Note: the PDK is modified. The flow below ran on IHP SG13G2 with a modified .lib file, in which the cells' delays, pin capacitances and power were randomly rescaled. The results are therefore not those of the original IHP SG13G2. The other PDK files (.lef, .gds, wire RC) are unchanged.

[src/rtl/fir_pkg.sv]
// Shared defaults and controller state encoding for the FIR control slice.
package fir_pkg;

   localparam int unsigned FIR_D_W    = 12;
   localparam int unsigned FIR_C_W    = 12;
   localparam int unsigned FIR_N_TAPS = 16;
   localparam int unsigned FIR_LAT    = 2;

   typedef enum logic [1:0] {
      ST_LOAD  = 2'd0,
      ST_FLUSH = 2'd1,
      ST_RUN   = 2'd2
   } fir_state_e;

endpackage

[src/rtl/fir_ctrl_if.sv]
// Handshake and datapath bus between the FIR controller and its surroundings.
interface fir_ctrl_if
   import fir_pkg::*;
#(
   parameter int unsigned D_W    = FIR_D_W,
   parameter int unsigned C_W    = FIR_C_W,
   parameter int unsigned N_TAPS = FIR_N_TAPS
);
   localparam int unsigned A_W = $clog2(N_TAPS);

   logic           cfg_valid;
   logic           cfg_ready;
   logic [A_W-1:0] cfg_addr;
   logic [C_W-1:0] cfg_data;
   logic           cfg_last;
   logic           s_valid;
   logic           s_ready;
   logic [D_W-1:0] s_data;
   logic           m_valid;
   logic [D_W-1:0] m_data;
   logic           fir_ce;
   logic [D_W-1:0] fir_in;
   logic [D_W-1:0] fir_out;
   logic           coef_we;
   logic [A_W-1:0] coef_addr;
   logic [C_W-1:0] coef_data;
   logic           busy;

   // Controller side.
   modport slave (
      input  cfg_valid, cfg_addr, cfg_data, cfg_last, s_valid, s_data, fir_out,
      output cfg_ready, s_ready, m_valid, m_data, fir_ce, fir_in,
             coef_we, coef_addr, coef_data, busy
   );

   // Source / sink / datapath side.
   modport master (
      output cfg_valid, cfg_addr, cfg_data, cfg_last, s_valid, s_data, fir_out,
      input  cfg_ready, s_ready, m_valid, m_data, fir_ce, fir_in,
             coef_we, coef_addr, coef_data, busy
   );

endinterface

[src/rtl/fir_valid_pipe.sv]
// Tag delay line that tracks which datapath slots hold real samples; advances only on ce.
module fir_valid_pipe
   import fir_pkg::*;
#(
   parameter int unsigned LAT = FIR_LAT
)(
   input  logic clock,
   input  logic reset_n,
   input  logic ce,
   input  logic tag_in,
   output logic tag_out
);

   logic [LAT-1:0] pipe_q;

   always_ff @(posedge clock or negedge reset_n) begin
      if (!reset_n) begin
         pipe_q <= '0;
      end else if (ce) begin
         pipe_q[0] <= tag_in;
         for (int unsigned i = 1; i < LAT; i++) begin
            pipe_q[i] <= pipe_q[i-1];
         end
      end
   end

   assign tag_out = pipe_q[LAT-1];

endmodule

[src/rtl/fir_ctrl.sv]
// FIR controller: sequences coefficient loads, pipeline flushes and sample flow
// around an external MAC datapath.
module fir_ctrl
   import fir_pkg::*;
#(
   parameter int unsigned D_W    = FIR_D_W,
   parameter int unsigned C_W    = FIR_C_W,
   parameter int unsigned N_TAPS = FIR_N_TAPS,
   parameter int unsigned LAT    = FIR_LAT
)(
   input  logic      clock,
   input  logic      reset_n,
   fir_ctrl_if.slave bus
);

   localparam int unsigned FLUSH_LEN = N_TAPS + LAT;
   localparam int unsigned CNT_W     = $clog2(FLUSH_LEN + 1);

   fir_state_e       state_q;
   logic [CNT_W-1:0] flush_cnt_q;
   logic             m_valid_q;
   logic [D_W-1:0]   m_data_q;
   logic [C_W-1:0]   coef_data;
   logic             in_run;
   logic             in_flush;
   logic             in_load;
   logic             xfer;
   logic             tag_out;
   logic             emit;

   always_comb begin
      in_run        = (state_q == ST_RUN);
      in_flush      = (state_q == ST_FLUSH);
      in_load       = (state_q == ST_LOAD);
      xfer          = in_run && bus.s_valid && !bus.cfg_valid;
      coef_data     = bus.cfg_data;

      bus.s_ready   = in_run && !bus.cfg_valid;
      bus.cfg_ready = in_load;
      bus.coef_we   = in_load && bus.cfg_valid;
      bus.coef_addr = bus.cfg_addr;
      bus.coef_data = coef_data;
      bus.fir_ce    = in_flush || xfer;
      bus.fir_in    = xfer ? bus.s_data : '0;
      bus.busy      = !in_run;
      bus.m_valid   = m_valid_q;
      bus.m_data    = m_data_q;

      // Stale tags left by a LOAD are shifted out within the first LAT flush
      // cycles, so restricting emission to RUN equals clearing them on entry.
      emit          = bus.fir_ce && tag_out && in_run;
   end

   fir_valid_pipe #(.LAT(LAT)) u_valid_pipe (
      .clock   (clock),
      .reset_n (reset_n),
      .ce      (bus.fir_ce),
      .tag_in  (xfer),
      .tag_out (tag_out)
   );

   always_ff @(posedge clock or negedge reset_n) begin
      if (!reset_n) begin
         state_q     <= ST_FLUSH;
         flush_cnt_q <= '0;
      end else begin
         case (state_q)
            ST_FLUSH: begin
               if (flush_cnt_q == CNT_W'(FLUSH_LEN - 1)) begin
                  state_q     <= ST_RUN;
                  flush_cnt_q <= '0;
               end else begin
                  flush_cnt_q <= flush_cnt_q + 1'b1;
               end
            end
            ST_RUN: begin
               if (bus.cfg_valid) state_q <= ST_LOAD;
            end
            ST_LOAD: begin
               if (bus.cfg_valid && bus.cfg_last) begin
                  state_q     <= ST_FLUSH;
                  flush_cnt_q <= '0;
               end
            end
            default: begin
               state_q     <= ST_FLUSH;
               flush_cnt_q <= '0;
            end
         endcase
      end
   end

   always_ff @(posedge clock or negedge reset_n) begin
      if (!reset_n) begin
         m_valid_q <= 1'b0;
         m_data_q  <= '0;
      end else begin
         m_valid_q <= emit;
         if (emit) m_data_q <= bus.fir_out;
      end
   end

endmodule

[src/flat_wrapper.sv]
// flat-port wrapper written by rule: the top's interface ports become plain ports
module fir_ctrl_flat import fir_pkg::*;
#(
   parameter int unsigned D_W    = FIR_D_W,
   parameter int unsigned C_W    = FIR_C_W,
   parameter int unsigned N_TAPS = FIR_N_TAPS,
   parameter int unsigned LAT    = FIR_LAT
)
  (clock, reset_n, bus_cfg_valid, bus_cfg_addr, bus_cfg_data, bus_cfg_last, bus_s_valid, bus_s_data, bus_fir_out, bus_cfg_ready, bus_s_ready, bus_m_valid, bus_m_data, bus_fir_ce, bus_fir_in, bus_coef_we, bus_coef_addr, bus_coef_data, bus_busy);
  fir_ctrl_if #(.D_W(D_W), .C_W(C_W), .N_TAPS(N_TAPS)) bus_i ();
  input  logic clock;
  input  logic reset_n;
  input wire logic [$bits(bus_i.cfg_valid)-1:0] bus_cfg_valid;
  input wire logic [$bits(bus_i.cfg_addr)-1:0] bus_cfg_addr;
  input wire logic [$bits(bus_i.cfg_data)-1:0] bus_cfg_data;
  input wire logic [$bits(bus_i.cfg_last)-1:0] bus_cfg_last;
  input wire logic [$bits(bus_i.s_valid)-1:0] bus_s_valid;
  input wire logic [$bits(bus_i.s_data)-1:0] bus_s_data;
  input wire logic [$bits(bus_i.fir_out)-1:0] bus_fir_out;
  output wire logic [$bits(bus_i.cfg_ready)-1:0] bus_cfg_ready;
  output wire logic [$bits(bus_i.s_ready)-1:0] bus_s_ready;
  output wire logic [$bits(bus_i.m_valid)-1:0] bus_m_valid;
  output wire logic [$bits(bus_i.m_data)-1:0] bus_m_data;
  output wire logic [$bits(bus_i.fir_ce)-1:0] bus_fir_ce;
  output wire logic [$bits(bus_i.fir_in)-1:0] bus_fir_in;
  output wire logic [$bits(bus_i.coef_we)-1:0] bus_coef_we;
  output wire logic [$bits(bus_i.coef_addr)-1:0] bus_coef_addr;
  output wire logic [$bits(bus_i.coef_data)-1:0] bus_coef_data;
  output wire logic [$bits(bus_i.busy)-1:0] bus_busy;
  assign bus_i.cfg_valid = bus_cfg_valid;
  assign bus_i.cfg_addr = bus_cfg_addr;
  assign bus_i.cfg_data = bus_cfg_data;
  assign bus_i.cfg_last = bus_cfg_last;
  assign bus_i.s_valid = bus_s_valid;
  assign bus_i.s_data = bus_s_data;
  assign bus_i.fir_out = bus_fir_out;
  assign bus_cfg_ready = bus_i.cfg_ready;
  assign bus_s_ready = bus_i.s_ready;
  assign bus_m_valid = bus_i.m_valid;
  assign bus_m_data = bus_i.m_data;
  assign bus_fir_ce = bus_i.fir_ce;
  assign bus_fir_in = bus_i.fir_in;
  assign bus_coef_we = bus_i.coef_we;
  assign bus_coef_addr = bus_i.coef_addr;
  assign bus_coef_data = bus_i.coef_data;
  assign bus_busy = bus_i.busy;
  fir_ctrl #(.D_W(D_W), .C_W(C_W), .N_TAPS(N_TAPS), .LAT(LAT)) u_core (.clock(clock), .reset_n(reset_n), .bus(bus_i));
endmodule
[config.mk]
export PLATFORM = ihp-sg13g2
export DESIGN_NAME = fir_ctrl_flat
export DESIGN_NICKNAME = d
export VERILOG_FILES = /design/src/rtl/fir_pkg.sv /design/src/rtl/fir_ctrl_if.sv /design/src/rtl/fir_valid_pipe.sv /design/src/rtl/fir_ctrl.sv /design/src/flat_wrapper.sv
export SDC_FILE = /design/constraint.sdc
export NUM_CORES = 1
export LEC_CHECK = 0
export ABC_AREA = 1
export BUFFER_PORTS_ARGS = -buffer_cell sg13g2_buf_4
export CAP_MARGIN = 5
export CORE_ASPECT_RATIO = 0.8
export CORE_MARGIN = 20
export CORE_UTILIZATION = 39
export DETAILED_ROUTE_END_ITERATION = 10
export LIB_FILES = /design/modified/sg13g2_stdcell_typ_1p20V_25C.lib
export PLACE_DENSITY = 0.77
export SYNTH_ARGS = -nofsm -noshare
export SYNTH_HDL_FRONTEND = slang
export SYNTH_SLANG_ARGS = --single-unit
[constraint.sdc]
create_clock -name clock -period 1.1 [get_ports clock]
set_input_delay 0.33 -clock clock [delete_from_list [all_inputs] [get_ports clock]]
set_output_delay 0.33 -clock clock [all_outputs]
set_load 0.05 [all_outputs]
[ihp-sg13g2_excerpts/config.mk]
# Excerpt of ihp-sg13g2/config.mk
# The design's config.mk overrides what is set with ?=.
export DONT_USE_CELLS += \
sg13g2_lgcp_1 \
sg13g2_sighold \
sg13g2_slgcp_1 \
sg13g2_dfrbp_2
export IO_PLACER_V ?= Metal2
export IO_PLACER_H ?= Metal3
export CORE_MARGIN ?= 17.5
export PLACE_DENSITY ?= 0.65
export MIN_ROUTING_LAYER    ?= Metal2
export MAX_ROUTING_LAYER    ?= Metal5
[ihp-sg13g2_excerpts/tech.lef]
# Excerpt of ihp-sg13g2/lef/sg13g2_tech.lef
LAYER Metal2
  TYPE ROUTING ;
  DIRECTION VERTICAL ;
  PITCH 0.48 ;
  WIDTH 0.20 ;
END Metal2
LAYER Metal3
  TYPE ROUTING ;
  DIRECTION HORIZONTAL ;
  PITCH 0.42 ;
  WIDTH 0.20 ;
END Metal3
LAYER Metal4
  TYPE ROUTING ;
  DIRECTION VERTICAL ;
  PITCH 0.48 ;
  WIDTH 0.20 ;
END Metal4
LAYER Metal5
  TYPE ROUTING ;
  DIRECTION HORIZONTAL ;
  PITCH 0.42 ;
  WIDTH 0.20 ;
END Metal5
# Excerpt of ihp-sg13g2/lef/sg13g2_stdcell.lef
SITE CoreSite
  CLASS CORE ;
  SIZE 0.48 BY 3.78 ;
END CoreSite
[ihp-sg13g2_excerpts/setRC.tcl]
# Excerpt of ihp-sg13g2/setRC.tcl
# kohm/um and pF/um, for estimates until the routed wires are extracted.
set_layer_rc -layer Metal2 -resistance 2.53519E-03 -capacitance 1.69121E-04
set_layer_rc -layer Metal3 -resistance 1.54329E-03 -capacitance 1.82832E-04
set_layer_rc -layer Metal4 -resistance 6.31424E-04 -capacitance 1.66454E-04
set_layer_rc -layer Metal5 -resistance 6.84051E-04 -capacitance 8.57431E-05
set_wire_rc -signal -resistance 2.07259E-03 -capacitance 1.73072E-04
set_wire_rc -clock -resistance 2.48603E-03 -capacitance 1.44812E-04
[ihp-sg13g2_excerpts/modified/cells.lib]
/* Modified .lib (not the original IHP SG13G2 values) */
/* Excerpt of the modified library that the flow read. It holds, for a selection of cell families,
   the type with the most instances after synthesis of the first run. It also covers part of the
   worst setup path after synthesis of the first run. Delay tables are given for some arcs of that
   path, cut to the rows and columns near its slews and loads. Further tables are examples, with
   their first few index points only. Other cells, attributes and tables are omitted. */
/* /design/modified/sg13g2_stdcell_typ_1p20V_25C.lib (modified) */
library (sg13g2_stdcell_typ_1p20V_25C) {
  delay_model : table_lookup;
  capacitive_load_unit (1,pf);
  leakage_power_unit : "1pW";
  time_unit : "1ns";
  voltage_unit : "1V";
  nom_voltage : 1.2;
  power_lut_template (POWER_7x7ds1) {
    variable_1 : input_transition_time;
    variable_2 : total_output_net_capacitance;
  }
  lu_table_template (TIMING_DELAY_7x7ds1) {
    variable_1 : input_net_transition;
    variable_2 : total_output_net_capacitance;
  }
  power_lut_template (passive_POWER_7x1ds1) {
    variable_1 : input_transition_time;
  }
  cell (sg13g2_and2_1) {
    area : 9.072;
    cell_leakage_power : 141.738;
    pin (X) {
      direction : "output";
      function : "(A*B)";
      timing () {
        related_pin : "A";
        timing_sense : positive_unate;
        timing_type : combinational;
        cell_rise (TIMING_DELAY_7x7ds1) {
          index_1 ("0.0186, 0.0966");
          index_2 ("0.001, 0.0234, 0.039");
          values ( \
            "0.0742532, 0.151292, 0.200239", \
            "0.110306, 0.188434, 0.237297" \
          );
        }
      }
    }
    pin (A) {
      direction : "input";
      capacitance : 0.00221203;
    }
    pin (B) {
      direction : "input";
      capacitance : 0.00220642;
    }
  }
  cell (sg13g2_buf_1) {
    area : 7.2576;
    cell_leakage_power : 215.118;
    pin (X) {
      direction : "output";
      function : "A";
      internal_power () {
        related_pin : "A";
        rise_power (POWER_7x7ds1) {
          index_1 ("0.0186, 0.0966, 0.174");
          index_2 ("0.001, 0.0234, 0.039");
          values ( \
            "0.00634301, 0.00679811, 0.00678642", \
            "0.00604179, 0.00641481, 0.00650006", \
            "0.00608395, 0.0063576, 0.00636717" \
          );
        }
      }
    }
    pin (A) {
      direction : "input";
      capacitance : 0.00185598;
    }
  }
  cell (sg13g2_buf_4) {
    area : 14.5152;
    pin (X) {
      direction : "output";
      function : "A";
      timing () {
        related_pin : "A";
        timing_sense : positive_unate;
        timing_type : combinational;
        cell_rise (TIMING_DELAY_7x7ds1) {
          index_1 ("0.0186, 0.0966");
          index_2 ("0.001, 0.0936");
          values ( \
            "0.0744058, 0.153796", \
            "0.11819, 0.198822" \
          );
        }
      }
    }
    pin (A) {
      direction : "input";
      capacitance : 0.00303576;
    }
  }
  cell (sg13g2_dfrbpq_1) {
    area : 48.9888;
    cell_leakage_power : 684.091;
    pin (Q) {
      direction : "output";
      function : "IQ";
      timing () {
        related_pin : "CLK";
        timing_sense : non_unate;
        timing_type : rising_edge;
        cell_rise (TIMING_DELAY_7x7ds1) {
          index_1 ("0.0186, 0.0966, 0.174");
          index_2 ("0.001, 0.0234, 0.039");
          values ( \
            "0.2204, 0.312394, 0.37347", \
            "0.273375, 0.36618, 0.427419", \
            "0.309568, 0.402202, 0.463426" \
          );
        }
      }
    }
    pin (CLK) {
      direction : "input";
      capacitance : 0.00274198;
      internal_power () {
        rise_power (passive_POWER_7x1ds1) {
          index_1 ("0.0186, 0.0966, 0.174");
          values ( \
            "0.0153551, 0.0148181, 0.0148548" \
          );
        }
      }
    }
    pin (D) {
      direction : "input";
      capacitance : 0.00140542;
    }
    pin (RESET_B) {
      direction : "input";
      capacitance : 0.00503579;
    }
    ff (IQ,IQN) {
      clear : "RESET_B'";
      clocked_on : "CLK";
      next_state : "D";
    }
  }
  cell (sg13g2_inv_1) {
    area : 5.4432;
    cell_leakage_power : 85.6844;
    pin (Y) {
      direction : "output";
      function : "!(A)";
    }
    pin (A) {
      direction : "input";
      capacitance : 0.00341227;
    }
  }
  cell (sg13g2_inv_2) {
    area : 7.2576;
    pin (Y) {
      direction : "output";
      function : "!(A)";
      timing () {
        related_pin : "A";
        timing_sense : negative_unate;
        timing_type : combinational;
        cell_rise (TIMING_DELAY_7x7ds1) {
          index_1 ("0.0966, 0.174");
          index_2 ("0.001, 0.0468");
          values ( \
            "0.0471289, 0.177402", \
            "0.0578571, 0.224147" \
          );
        }
      }
    }
    pin (A) {
      direction : "input";
      capacitance : 0.00675311;
    }
  }
  cell (sg13g2_mux2_1) {
    area : 18.144;
    cell_leakage_power : 529.629;
    pin (X) {
      direction : "output";
      function : "(!S*A0)+(S*A1)";
      timing () {
        related_pin : "A0";
        timing_sense : positive_unate;
        timing_type : combinational;
        cell_rise (TIMING_DELAY_7x7ds1) {
          index_1 ("0.0186, 0.0966");
          index_2 ("0.001, 0.0234, 0.039");
          values ( \
            "0.0715415, 0.135491, 0.175688", \
            "0.103701, 0.167952, 0.208236" \
          );
        }
      }
    }
    pin (A0) {
      direction : "input";
      capacitance : 0.00244688;
    }
    pin (A1) {
      direction : "input";
      capacitance : 0.00253846;
    }
    pin (S) {
      direction : "input";
      capacitance : 0.00444427;
    }
  }
  cell (sg13g2_nand2_1) {
    area : 7.2576;
    cell_leakage_power : 78.8082;
    pin (Y) {
      direction : "output";
      function : "!(A*B)";
      internal_power () {
        related_pin : "B";
        rise_power (POWER_7x7ds1) {
          index_1 ("0.0186, 0.0966");
          index_2 ("0.001, 0.0234");
          values ( \
            "0.00291559, 0.00313611", \
            "0.00268757, 0.00293264" \
          );
        }
      }
    }
    pin (A) {
      direction : "input";
      capacitance : 0.00294365;
    }
    pin (B) {
      direction : "input";
      capacitance : 0.00303768;
    }
  }
  cell (sg13g2_nand2_2) {
    area : 10.8864;
    pin (Y) {
      direction : "output";
      function : "!(A*B)";
      timing () {
        related_pin : "A";
        timing_sense : negative_unate;
        timing_type : combinational;
        cell_fall (TIMING_DELAY_7x7ds1) {
          index_1 ("0.0966, 0.174");
          index_2 ("0.0468, 0.078");
          values ( \
            "0.152897, 0.213472", \
            "0.185259, 0.24955" \
          );
        }
      }
    }
    pin (A) {
      direction : "input";
      capacitance : 0.00570345;
    }
    pin (B) {
      direction : "input";
      capacitance : 0.00582739;
    }
  }
  cell (sg13g2_nor2_1) {
    area : 7.2576;
    cell_leakage_power : 159.213;
    pin (Y) {
      direction : "output";
      function : "!(A+B)";
    }
    pin (A) {
      direction : "input";
      capacitance : 0.00380085;
    }
    pin (B) {
      direction : "input";
      capacitance : 0.00364882;
    }
  }
  cell (sg13g2_nor2_2) {
    area : 10.8864;
    pin (Y) {
      direction : "output";
      function : "!(A+B)";
      timing () {
        related_pin : "B";
        timing_sense : negative_unate;
        timing_type : combinational;
        cell_rise (TIMING_DELAY_7x7ds1) {
          index_1 ("0.0966, 0.174");
          index_2 ("0.039, 0.0648");
          values ( \
            "0.277085, 0.393062", \
            "0.327134, 0.446306" \
          );
        }
      }
    }
    pin (A) {
      direction : "input";
      capacitance : 0.00725415;
    }
    pin (B) {
      direction : "input";
      capacitance : 0.0070054;
    }
  }
  cell (sg13g2_o21ai_1) {
    area : 9.072;
    cell_leakage_power : 227.952;
    pin (Y) {
      direction : "output";
      function : "!((A1+A2)*B1)";
      timing () {
        related_pin : "A1";
        timing_sense : negative_unate;
        timing_type : combinational;
        cell_rise (TIMING_DELAY_7x7ds1) {
          index_1 ("0.0186, 0.0966");
          index_2 ("0.001, 0.0234, 0.039");
          values ( \
            "0.115636, 0.386875, 0.572602", \
            "0.164953, 0.442935, 0.629153" \
          );
        }
      }
    }
    pin (A1) {
      direction : "input";
      capacitance : 0.0030344;
    }
    pin (A2) {
      direction : "input";
      capacitance : 0.00300654;
    }
    pin (B1) {
      direction : "input";
      capacitance : 0.00288867;
    }
  }
  cell (sg13g2_xor2_1) {
    area : 14.5152;
    cell_leakage_power : 214.388;
    pin (X) {
      direction : "output";
      function : "(A^B)";
      timing () {
        related_pin : "A";
        timing_sense : non_unate;
        timing_type : combinational;
        cell_rise (TIMING_DELAY_7x7ds1) {
          index_1 ("0.0186, 0.0966");
          index_2 ("0.001, 0.0234");
          values ( \
            "0.0563772, 0.18304", \
            "0.083846, 0.214816" \
          );
        }
      }
    }
    pin (A) {
      direction : "input";
      capacitance : 0.00729649;
    }
    pin (B) {
      direction : "input";
      capacitance : 0.00652222;
    }
  }
}
# results with the modified .lib
=== Cells and area after synthesis of the first run, for the excerpt's cell types ===
{| class="wikitable"
|+ Instances and area
! library cell !! number !! area (µm²)
|-
| nand2_1 || 51 || 370.1
|-
| dfrbpq_1 || 22 || 1077.8
|-
| inv_1 || 21 || 114.3
|-
| nand2_2 || 19 || 206.8
|-
| buf_1 || 19 || 137.9
|-
| buf_4 || 2 || 29.0
|-
| nor2_1 || 2 || 14.5
|-
| mux2_1 || 1 || 18.1
|-
| xor2_1 || 1 || 14.5
|-
| nor2_2 || 1 || 10.9
|-
| and2_1 || 1 || 9.1
|-
| o21ai_1 || 1 || 9.1
|-
| inv_2 || 1 || 7.3
|-
| other types (6) || 16 || 166.9
|-
| total || 158 || 2186.4
|}

=== Slew, load and delay along the worst setup path after synthesis of the first run ===
Ideal clock, no wire load.

* Kind: register to output
* Launch clock arrival: 0.0000 ns

{| class="wikitable"
|+ Arcs
! library cell !! pins !! edges !! input transition (ns) !! fanout !! load (pF) !! cell delay (ns) !! arrival at the output (ns)
|-
| dfrbpq_1 || CLK->Q || rise->rise || 0.0000 || 4 || 0.0150 || 0.2650 || 0.2650
|-
| nand2_2 || A->Y || rise->fall || 0.0998 || 2 || 0.0568 || 0.1738 || 0.4388
|-
| nor2_2 || B->Y || fall->rise || 0.1617 || 4 || 0.0583 || 0.4078 || 0.8466
|-
| nand2_1 || A->Y || rise->fall || 0.4046 || 4 || 0.0152 || 0.1878 || 1.0345
|-
| inv_2 || A->Y || fall->rise || 0.1471 || 3 || 0.0091 || 0.0814 || 1.1159
|-
| buf_4 || A->X || rise->rise || 0.0667 || 10 || 0.0299 || 0.1264 || 1.2423
|-
| nand2_1 || A->Y || rise->fall || 0.0505 || 1 || 0.0034 || 0.0451 || 1.2874
|-
| inv_1 || A->Y || fall->rise || 0.0338 || 1 || 0.0500 || 0.2341 || 1.5216
|}

* Arrival: 1.5216 ns
* Required time: 0.7700 ns
* Setup slack: -0.7516 ns

# results with the modified .lib
==> summary.txt, run 1 <==
Critical path
  – RR Endpoint: u_core.bus.m_data[8]
  – Crit path capture type: output pin
  – Crit-path max FO: 4
  – R2r setup slk: -0.09 ns
  – Critical R2R Launch: u_core.state_q[0]
  – CP Launch Point: u_core.state_q[0]
  – Worst path arrival time: 1.07 ns
  – CP endpoint: bus_fir_in[11]
  – CP Class: flip-flop to output pin
  – CP Launch Type: flip-flop
  – CP required: 0.77 ns
  – R2R depth: 10

Global route
  – First-pass GRT wire length: 8370 um
  – GRT Overall Usage: 0.0585
  – Initial antenna violation count: 0
  – Gr ovfl total: 0
  – Vias in the first global route: 1233
  – Largest net degree at the start of global routing: 9

Die
  – Row count: 17
  – Area of the core: 5370 um^2
  – Die W: 124 um
  – Initial core utilization: 0.407
  – I/O pins: 91
  – Die area: 13200 um^2
  – Die height: 107 um
  – Tap cells: 0

Routing
  – Wl on Metal2: 2790 um
  – Final ANT Viol Nets: 0
  – DRT Pass-1 Iters: 4
  – Via count: 1146
  – Avg WL per Cell: 22.9 um
  – Metal3 routed WL: 2510 um
  – Residual DRC: 0
  – Initial DRC Count: 79
  – Metal4 Wirelength: 71 um
  – Via density per instance: 4.88
  – Total Wirelength: 5370 um

Synthesis
  – Register area share after synthesis: 0.493
  – Synth unique cells: 19
  – Most area-consuming cells after synthesis: dfrbpq_1 49%, nand2_1 17%, nand2_2 9.5%
  – Synth Cell Area: 2190 um^2
  – Post-synth top area cell: dfrbpq_1
  – Mux contribution to synthesized area: 0.00830
  – Synthesized area per cell: 13.8 um^2
  – Largest family of logic cells by synthesized area: simple AND/OR/NAND/NOR gates
  – Post-Syn Nets: 203
  – Simple-gate share of the synthesized area: 0.340
  – Compound-gate portion of the synthesized area: 0.00415
  – Synth warn: 1
  – Synth top area share: 0.493
  – Register bit count reported by yosys: 22
  – Gate Count Post-Synth: 158
  – XOR/XNOR share of the synthesized area: 0.00664

Timing
  – Final Max Slew Viols: 0
  – Slew headroom: 0.912
  – Worst slew pin tran: 0.221 ns
  – Fin crit period: 1.40 ns
  – Final period utilization: 1.27
  – PnR worst setup slack: -0.296 ns
  – Fin Hold WS: 0.289 ns
  – Worst clock skew: 0.00278 ns
  – RSZ-0062 raised after global routing: true
  – Final setup viols: 29
  – Final Hold Violating Endpoints: 0
  – Pins over their fanout limit: 0
  – Fmax: 716 MHz

Job
  – Maxcap violations: 0

Placed design
  – Cell area after placement: 3150 um^2
  – Final HPWL from detailed placement: 4360 um
  – Placer Congestion: 0.576
  – IO buf count: 58

Hold path
  – Min-delay src: bus_fir_out[6]
  – Worst Hold Class: input port to flip-flop

Power
  – Leak Pwr: 229 nW
  – VDD IR max: 6.48 mV
  – Pwr dens: 789 nW/um^2
  – Tot Pwr: 2.94 mW

Outcome
  – Status: finished with violations
  – Violated checks: negative setup slack

Finish
  – Area Growth Syn to Fin: 70.5%
  – Share of layout cells above drive strength 1: 0.596
  – Design area: 3730 um^2
  – Antenna fix cells: 0
  – Post-layout nets: 280

Clock network
  – Sink Count: 22
  – CTS tree: done
  – Hold-fix buffers, CTS: 0
  – Bufs on Longest Clock Path: 2
  – Clock Tree Root: buf_4
  – H-Tree Depth: 2
  – Latest clock arrival within the worst-skew pair: 0.20 ns
  – Clock transition at the registers of the reported paths: 0.05 ns
  – Number of buffers created by CTS: 5
## registers in the layout, summed over array words and instances, names as in the netlist
| register | cells |
|---|---|
| u_core.bus.m_data | 12 |
| u_core.bus.m_valid | 1 |
| u_core.flush_cnt_q | 5 |
| u_core.state_q | 2 |
| u_core.u_valid_pipe.pipe_q | 2 |
## final cells by class
| class | count | area [um^2] |
|---|---|---|
| fillers | 245 | 1640 |
| flip-flops and latches | 22 | 1080 |
| multi-input cells | 91 | 862 |
| inverters | 23 | 216 |
| clock buffers | 7 | 102 |
| repair buffers | 92 | 1470 |
## metal layers
| metal | GRT usage | vias up | share of wire |
|---|---|---|---|
| Metal5 | 0 | - | 0 |
| Metal3 | 0.0945 | 16 | 0.47 |
| Metal4 | 0.000375 | 0 | 0.013 |
| Metal1 | - | 621 | - |
| Metal2 | 0.148 | 509 | 0.52 |
## cells by family after synthesis
| kind of cell | Yosys count |
|---|---|
| simple gates | 88 |
| buf+inv | 45 |
| flops | 22 |
| compound gates | 1 |
| xor+xnor | 1 |
| mux | 1 |
## power breakdown
| part | switching [mW] | total (mW) | internal [mW] |
|---|---|---|---|
| logic | 0.299 | 0.688 | 0.389 |
| registers | 0.0838 | 1.82 | 1.74 |
| clock network | 0.173 | 0.431 | 0.258 |
| total | 0.556 | 2.94 | 2.39 |
## cell usage in the layout (no fill, tap or decap)
cell type / synthesis / final
and2_1: 1 / 1
buf_1: 19 / 20
buf_16: 0 / 2
buf_2: 0 / 2
buf_4: 2 / 50
buf_8: 1 / 25
dfrbpq_1: 22 / 20
dfrbpq_2: 0 / 2
inv_1: 21 / 5
inv_2: 1 / 4
inv_4: 1 / 13
inv_8: 0 / 1
mux2_1: 1 / 1
nand2_1: 51 / 31
nand2_2: 19 / 39
nand2b_1: 4 / 4
nand3_1: 8 / 8
nand3b_1: 1 / 1
nand4_1: 1 / 1
nor2_1: 2 / 1
nor2_2: 1 / 2
o21ai_1: 1 / 1
xor2_1: 1 / 1
## synth_stat cells, drive strengths merged
cell    number
dfrbpq      22
buf         22
o21ai        1
nand3        8
nand2       70
nand2b       4
mux2         1
xor2         1
nand4        1
inv         23
nor2         3
and2         1
nand3b       1
## how the worst min path moves through the flow
stage	to	cells after the start
4_1_cts	u_core.bus.m_data[1]	3
3_3_place_gp	u_core.u_valid_pipe.pipe_q[1]	2
2_1_floorplan	u_core.u_valid_pipe.pipe_q[1]	2
3_5_place_dp	u_core.u_valid_pipe.pipe_q[1]	2
5_1_grt	u_core.bus.m_data[6]	3
6_report	u_core.bus.m_data[6]	3
## metrics by stage
step                       util  setup TNS (ns)  setup WS (ns)  cells
after floorplan               -          -12.99         -0.531    158
after global placement    0.587           -3.48         -0.191    219
after detailed placement  0.587           -3.95         -0.214    219
after CTS                 0.661           -4.74         -0.284    232
after global routing      0.695           -7.85         -0.401    235
final                     0.695           -4.95         -0.296    235
## critical path, cell delays in order (launching register included)
cell,delay (ns)
dfrbpq_2,0.27
nand2_2,0.06
nor2_2,0.11
nand2_2,0.08
inv_4,0.07
buf_8,0.09
nand2_2,0.05
inv_4,0.05
buf_8,0.09
## repair_timing
item | 4_1_cts | 5_1_grt
setup buffers | 6 | 8
endpoints found under the setup margin | 29 | 39
cloned | 0 | 0
pin swaps | 2 | 3
resized for setup | 34 | 20
No activity file was read; power rests on OpenSTA's default activity.
==> run 2: changes to the inputs <==
- CORE_ASPECT_RATIO: 0.8 -> not set
- CORE_UTILIZATION: 39 -> 47
- PLACE_DENSITY: 0.77 -> 0.87
- clock period: 1.1 -> 1.8 ns (I/O delays scaled with it)
# results with the modified .lib
==> run 2 against run 1 <==
Effect of this change: the flow now finishes without violations; design area shrank 16%; clock skew about the same; first-iteration DRC count decreased by 38%; core utilization is 2.7 points higher; worst hold slack better by 0.096 ns; wire length down 4.3%; highest routed layer unchanged.
==> summary.txt, run 2 (same netlist as run 1, synthesis figures left out) <==
Outcome
  – Status: finished, final reports clean

Routing
  – Metal4 Wirelength: 106 um
  – Residual DRC: 0
  – Final ANT Viol Nets: 0
  – Initial DRC Count: 49
  – Wl on Metal2: 2690 um
  – Avg WL per Cell: 24.2 um
  – DRT Pass-1 Iters: 4
  – Metal3 routed WL: 2350 um
  – Via count: 1084
  – Total Wirelength: 5140 um
  – Via density per instance: 5.11

Global route
  – Gr ovfl total: 0
  – Vias in the first global route: 1144
  – Largest net degree at the start of global routing: 9
  – GRT Overall Usage: 0.0634
  – Initial antenna violation count: 0
  – First-pass GRT wire length: 8010 um

Clock network
  – Number of buffers created by CTS: 5
  – Bufs on Longest Clock Path: 2
  – Sink Count: 22
  – Latest clock arrival within the worst-skew pair: 0.20 ns
  – CTS tree: done
  – H-Tree Depth: 2
  – Clock Tree Root: buf_2
  – Clock transition at the registers of the reported paths: 0.06 ns

Finish
  – Share of layout cells above drive strength 1: 0.542
  – Design area: 3140 um^2
  – Post-layout nets: 257
  – Antenna fix cells: 0
  – Commonest non-fill, non-tap cell in the layout: buf_4
  – Commonest non-fill, non-tap cells in the layout: 60 x buf_4, 40 x nand2_1, 30 x nand2_2, 20 x dfrbpq_1, 14 x inv_4
  – Post-layout util: 0.722
  – Max reg flops: 12
  – Area Growth Syn to Fin: 43.6%

Power
  – Clock power frac: 0.124
  – Leak Pwr: 160 nW
  – P_sw: 0.316 mW
  – Int Power: 1.34 mW
  – Combinational power share: 0.203
  – VDD IR max: 10.6 mV
  – Pwr dens: 528 nW/um^2
  – Part of the power in registers: 0.674
  – Sw Share: 0.191

Placed design
  – Cell area after placement: 3030 um^2
  – Placer Congestion: 0.621
  – Final HPWL from detailed placement: 4460 um
  – IO buf count: 58

Die
  – I/O pins: 91
  – Row count: 17
  – Die area: 11700 um^2
  – Initial core utilization: 0.503
  – Die height: 108 um
  – Area of the core: 4350 um^2
  – Die W: 108 um
  – Tap cells: 0

Critical path
  – RR Endpoint: u_core.bus.m_data[8]
  – Worst path arrival time: 1.16 ns
  – CP endpoint: bus_fir_in[2]
  – CP Launch Point: bus_cfg_valid
  – Crit path capture type: output pin
  – R2R depth: 8
  – CP required: 1.26 ns
  – Critical R2R Launch: u_core.state_q[0]
  – CP Launch Type: input port
  – R2r setup slk: 0.43 ns
  – Crit-path max FO: 6
  – CP Class: input port to output pin

Timing
  – Worst slew pin tran: 0.231 ns
  – Fin crit period: 1.70 ns
  – Slew headroom: 0.908
  – Fmax: 587 MHz
  – Fin Setup TNS: 0 ns
  – Final period utilization: 0.946
  – Fin Hold WS: 0.385 ns
  – Worst clock skew: 0.00251 ns
  – Pins over their fanout limit: 0
  – Final setup viols: 0
  – Final Max Slew Viols: 0
  – Final Hold Violating Endpoints: 0

Job
  – Maxcap violations: 0

Hold path
  – Worst Hold Class: flip-flop to flip-flop
run 2: worst min path at each step:
stage / start / endpoint / depth (start not counted)
3_3_place_gp: u_core.u_valid_pipe.pipe_q[0] / u_core.u_valid_pipe.pipe_q[1] / 2
5_1_grt: u_core.bus.m_data[11] / u_core.bus.m_data[11] / 2
3_5_place_dp: u_core.bus.m_data[11] / u_core.bus.m_data[11] / 2
4_1_cts: u_core.bus.m_data[11] / u_core.bus.m_data[11] / 2
6_report: u_core.bus.m_data[11] / u_core.bus.m_data[11] / 2
2_1_floorplan: u_core.u_valid_pipe.pipe_q[0] / u_core.u_valid_pipe.pipe_q[1] / 2
run 2: per-layer routing:
metal / up-vias / track usage / part of all wire
Metal1: 575 / - / -
Metal2: 478 / 0.159 / 0.52
Metal3: 31 / 0.100 / 0.46
Metal4: 0 / 0.00202 / 0.021
Metal5: - / 0 / 0
run 2: area by class of cell:
cell class / count / area [um^2]
fill: 201 / 1210
sequential: 22 / 1080
multi-input combinational: 91 / 826
inverter: 23 / 201
clock buffer: 7 / 74.4
timing repair buffer: 69 / 956
run 2: per-stage QoR:
step,cells,power [mW],setup slack (ns)
2_1_floorplan,158,1.38,-0.0589
3_3_place_gp,205,1.44,0.0714
3_5_place_dp,205,1.47,0.0484
4_1_cts,212,1.66,0.0316
5_1_grt,212,1.71,-0.00154
6_report,212,1.66,0.0976
run 2: power by group through the flow:
stage                     combinational, mW  sequential, mW  clock [mW]
after floorplan                       0.272            1.11           0
after global placement                0.318            1.13           0
after detailed placement              0.337            1.13           0
after CTS                             0.338            1.11       0.211
after global routing                  0.361            1.12       0.231
final                                 0.335            1.12       0.205
run 2: worst max-delay path, cell delays in order:
cell and delay (ns):
buf_4 0.07, nor2_2 0.09, nand2_2 0.08, inv_4 0.06
buf_8 0.09, nand2_2 0.06, inv_4 0.04, buf_4 0.13
run 2: what timing repair did:
| item | in CTS | in global routing |
|---|---|---|
| setup buffers | 0 | 0 |
| resized for setup | 0 | 6 |
| endpoints found under the setup margin | 0 | 10 |
| hold buffers | 0 | 0 |
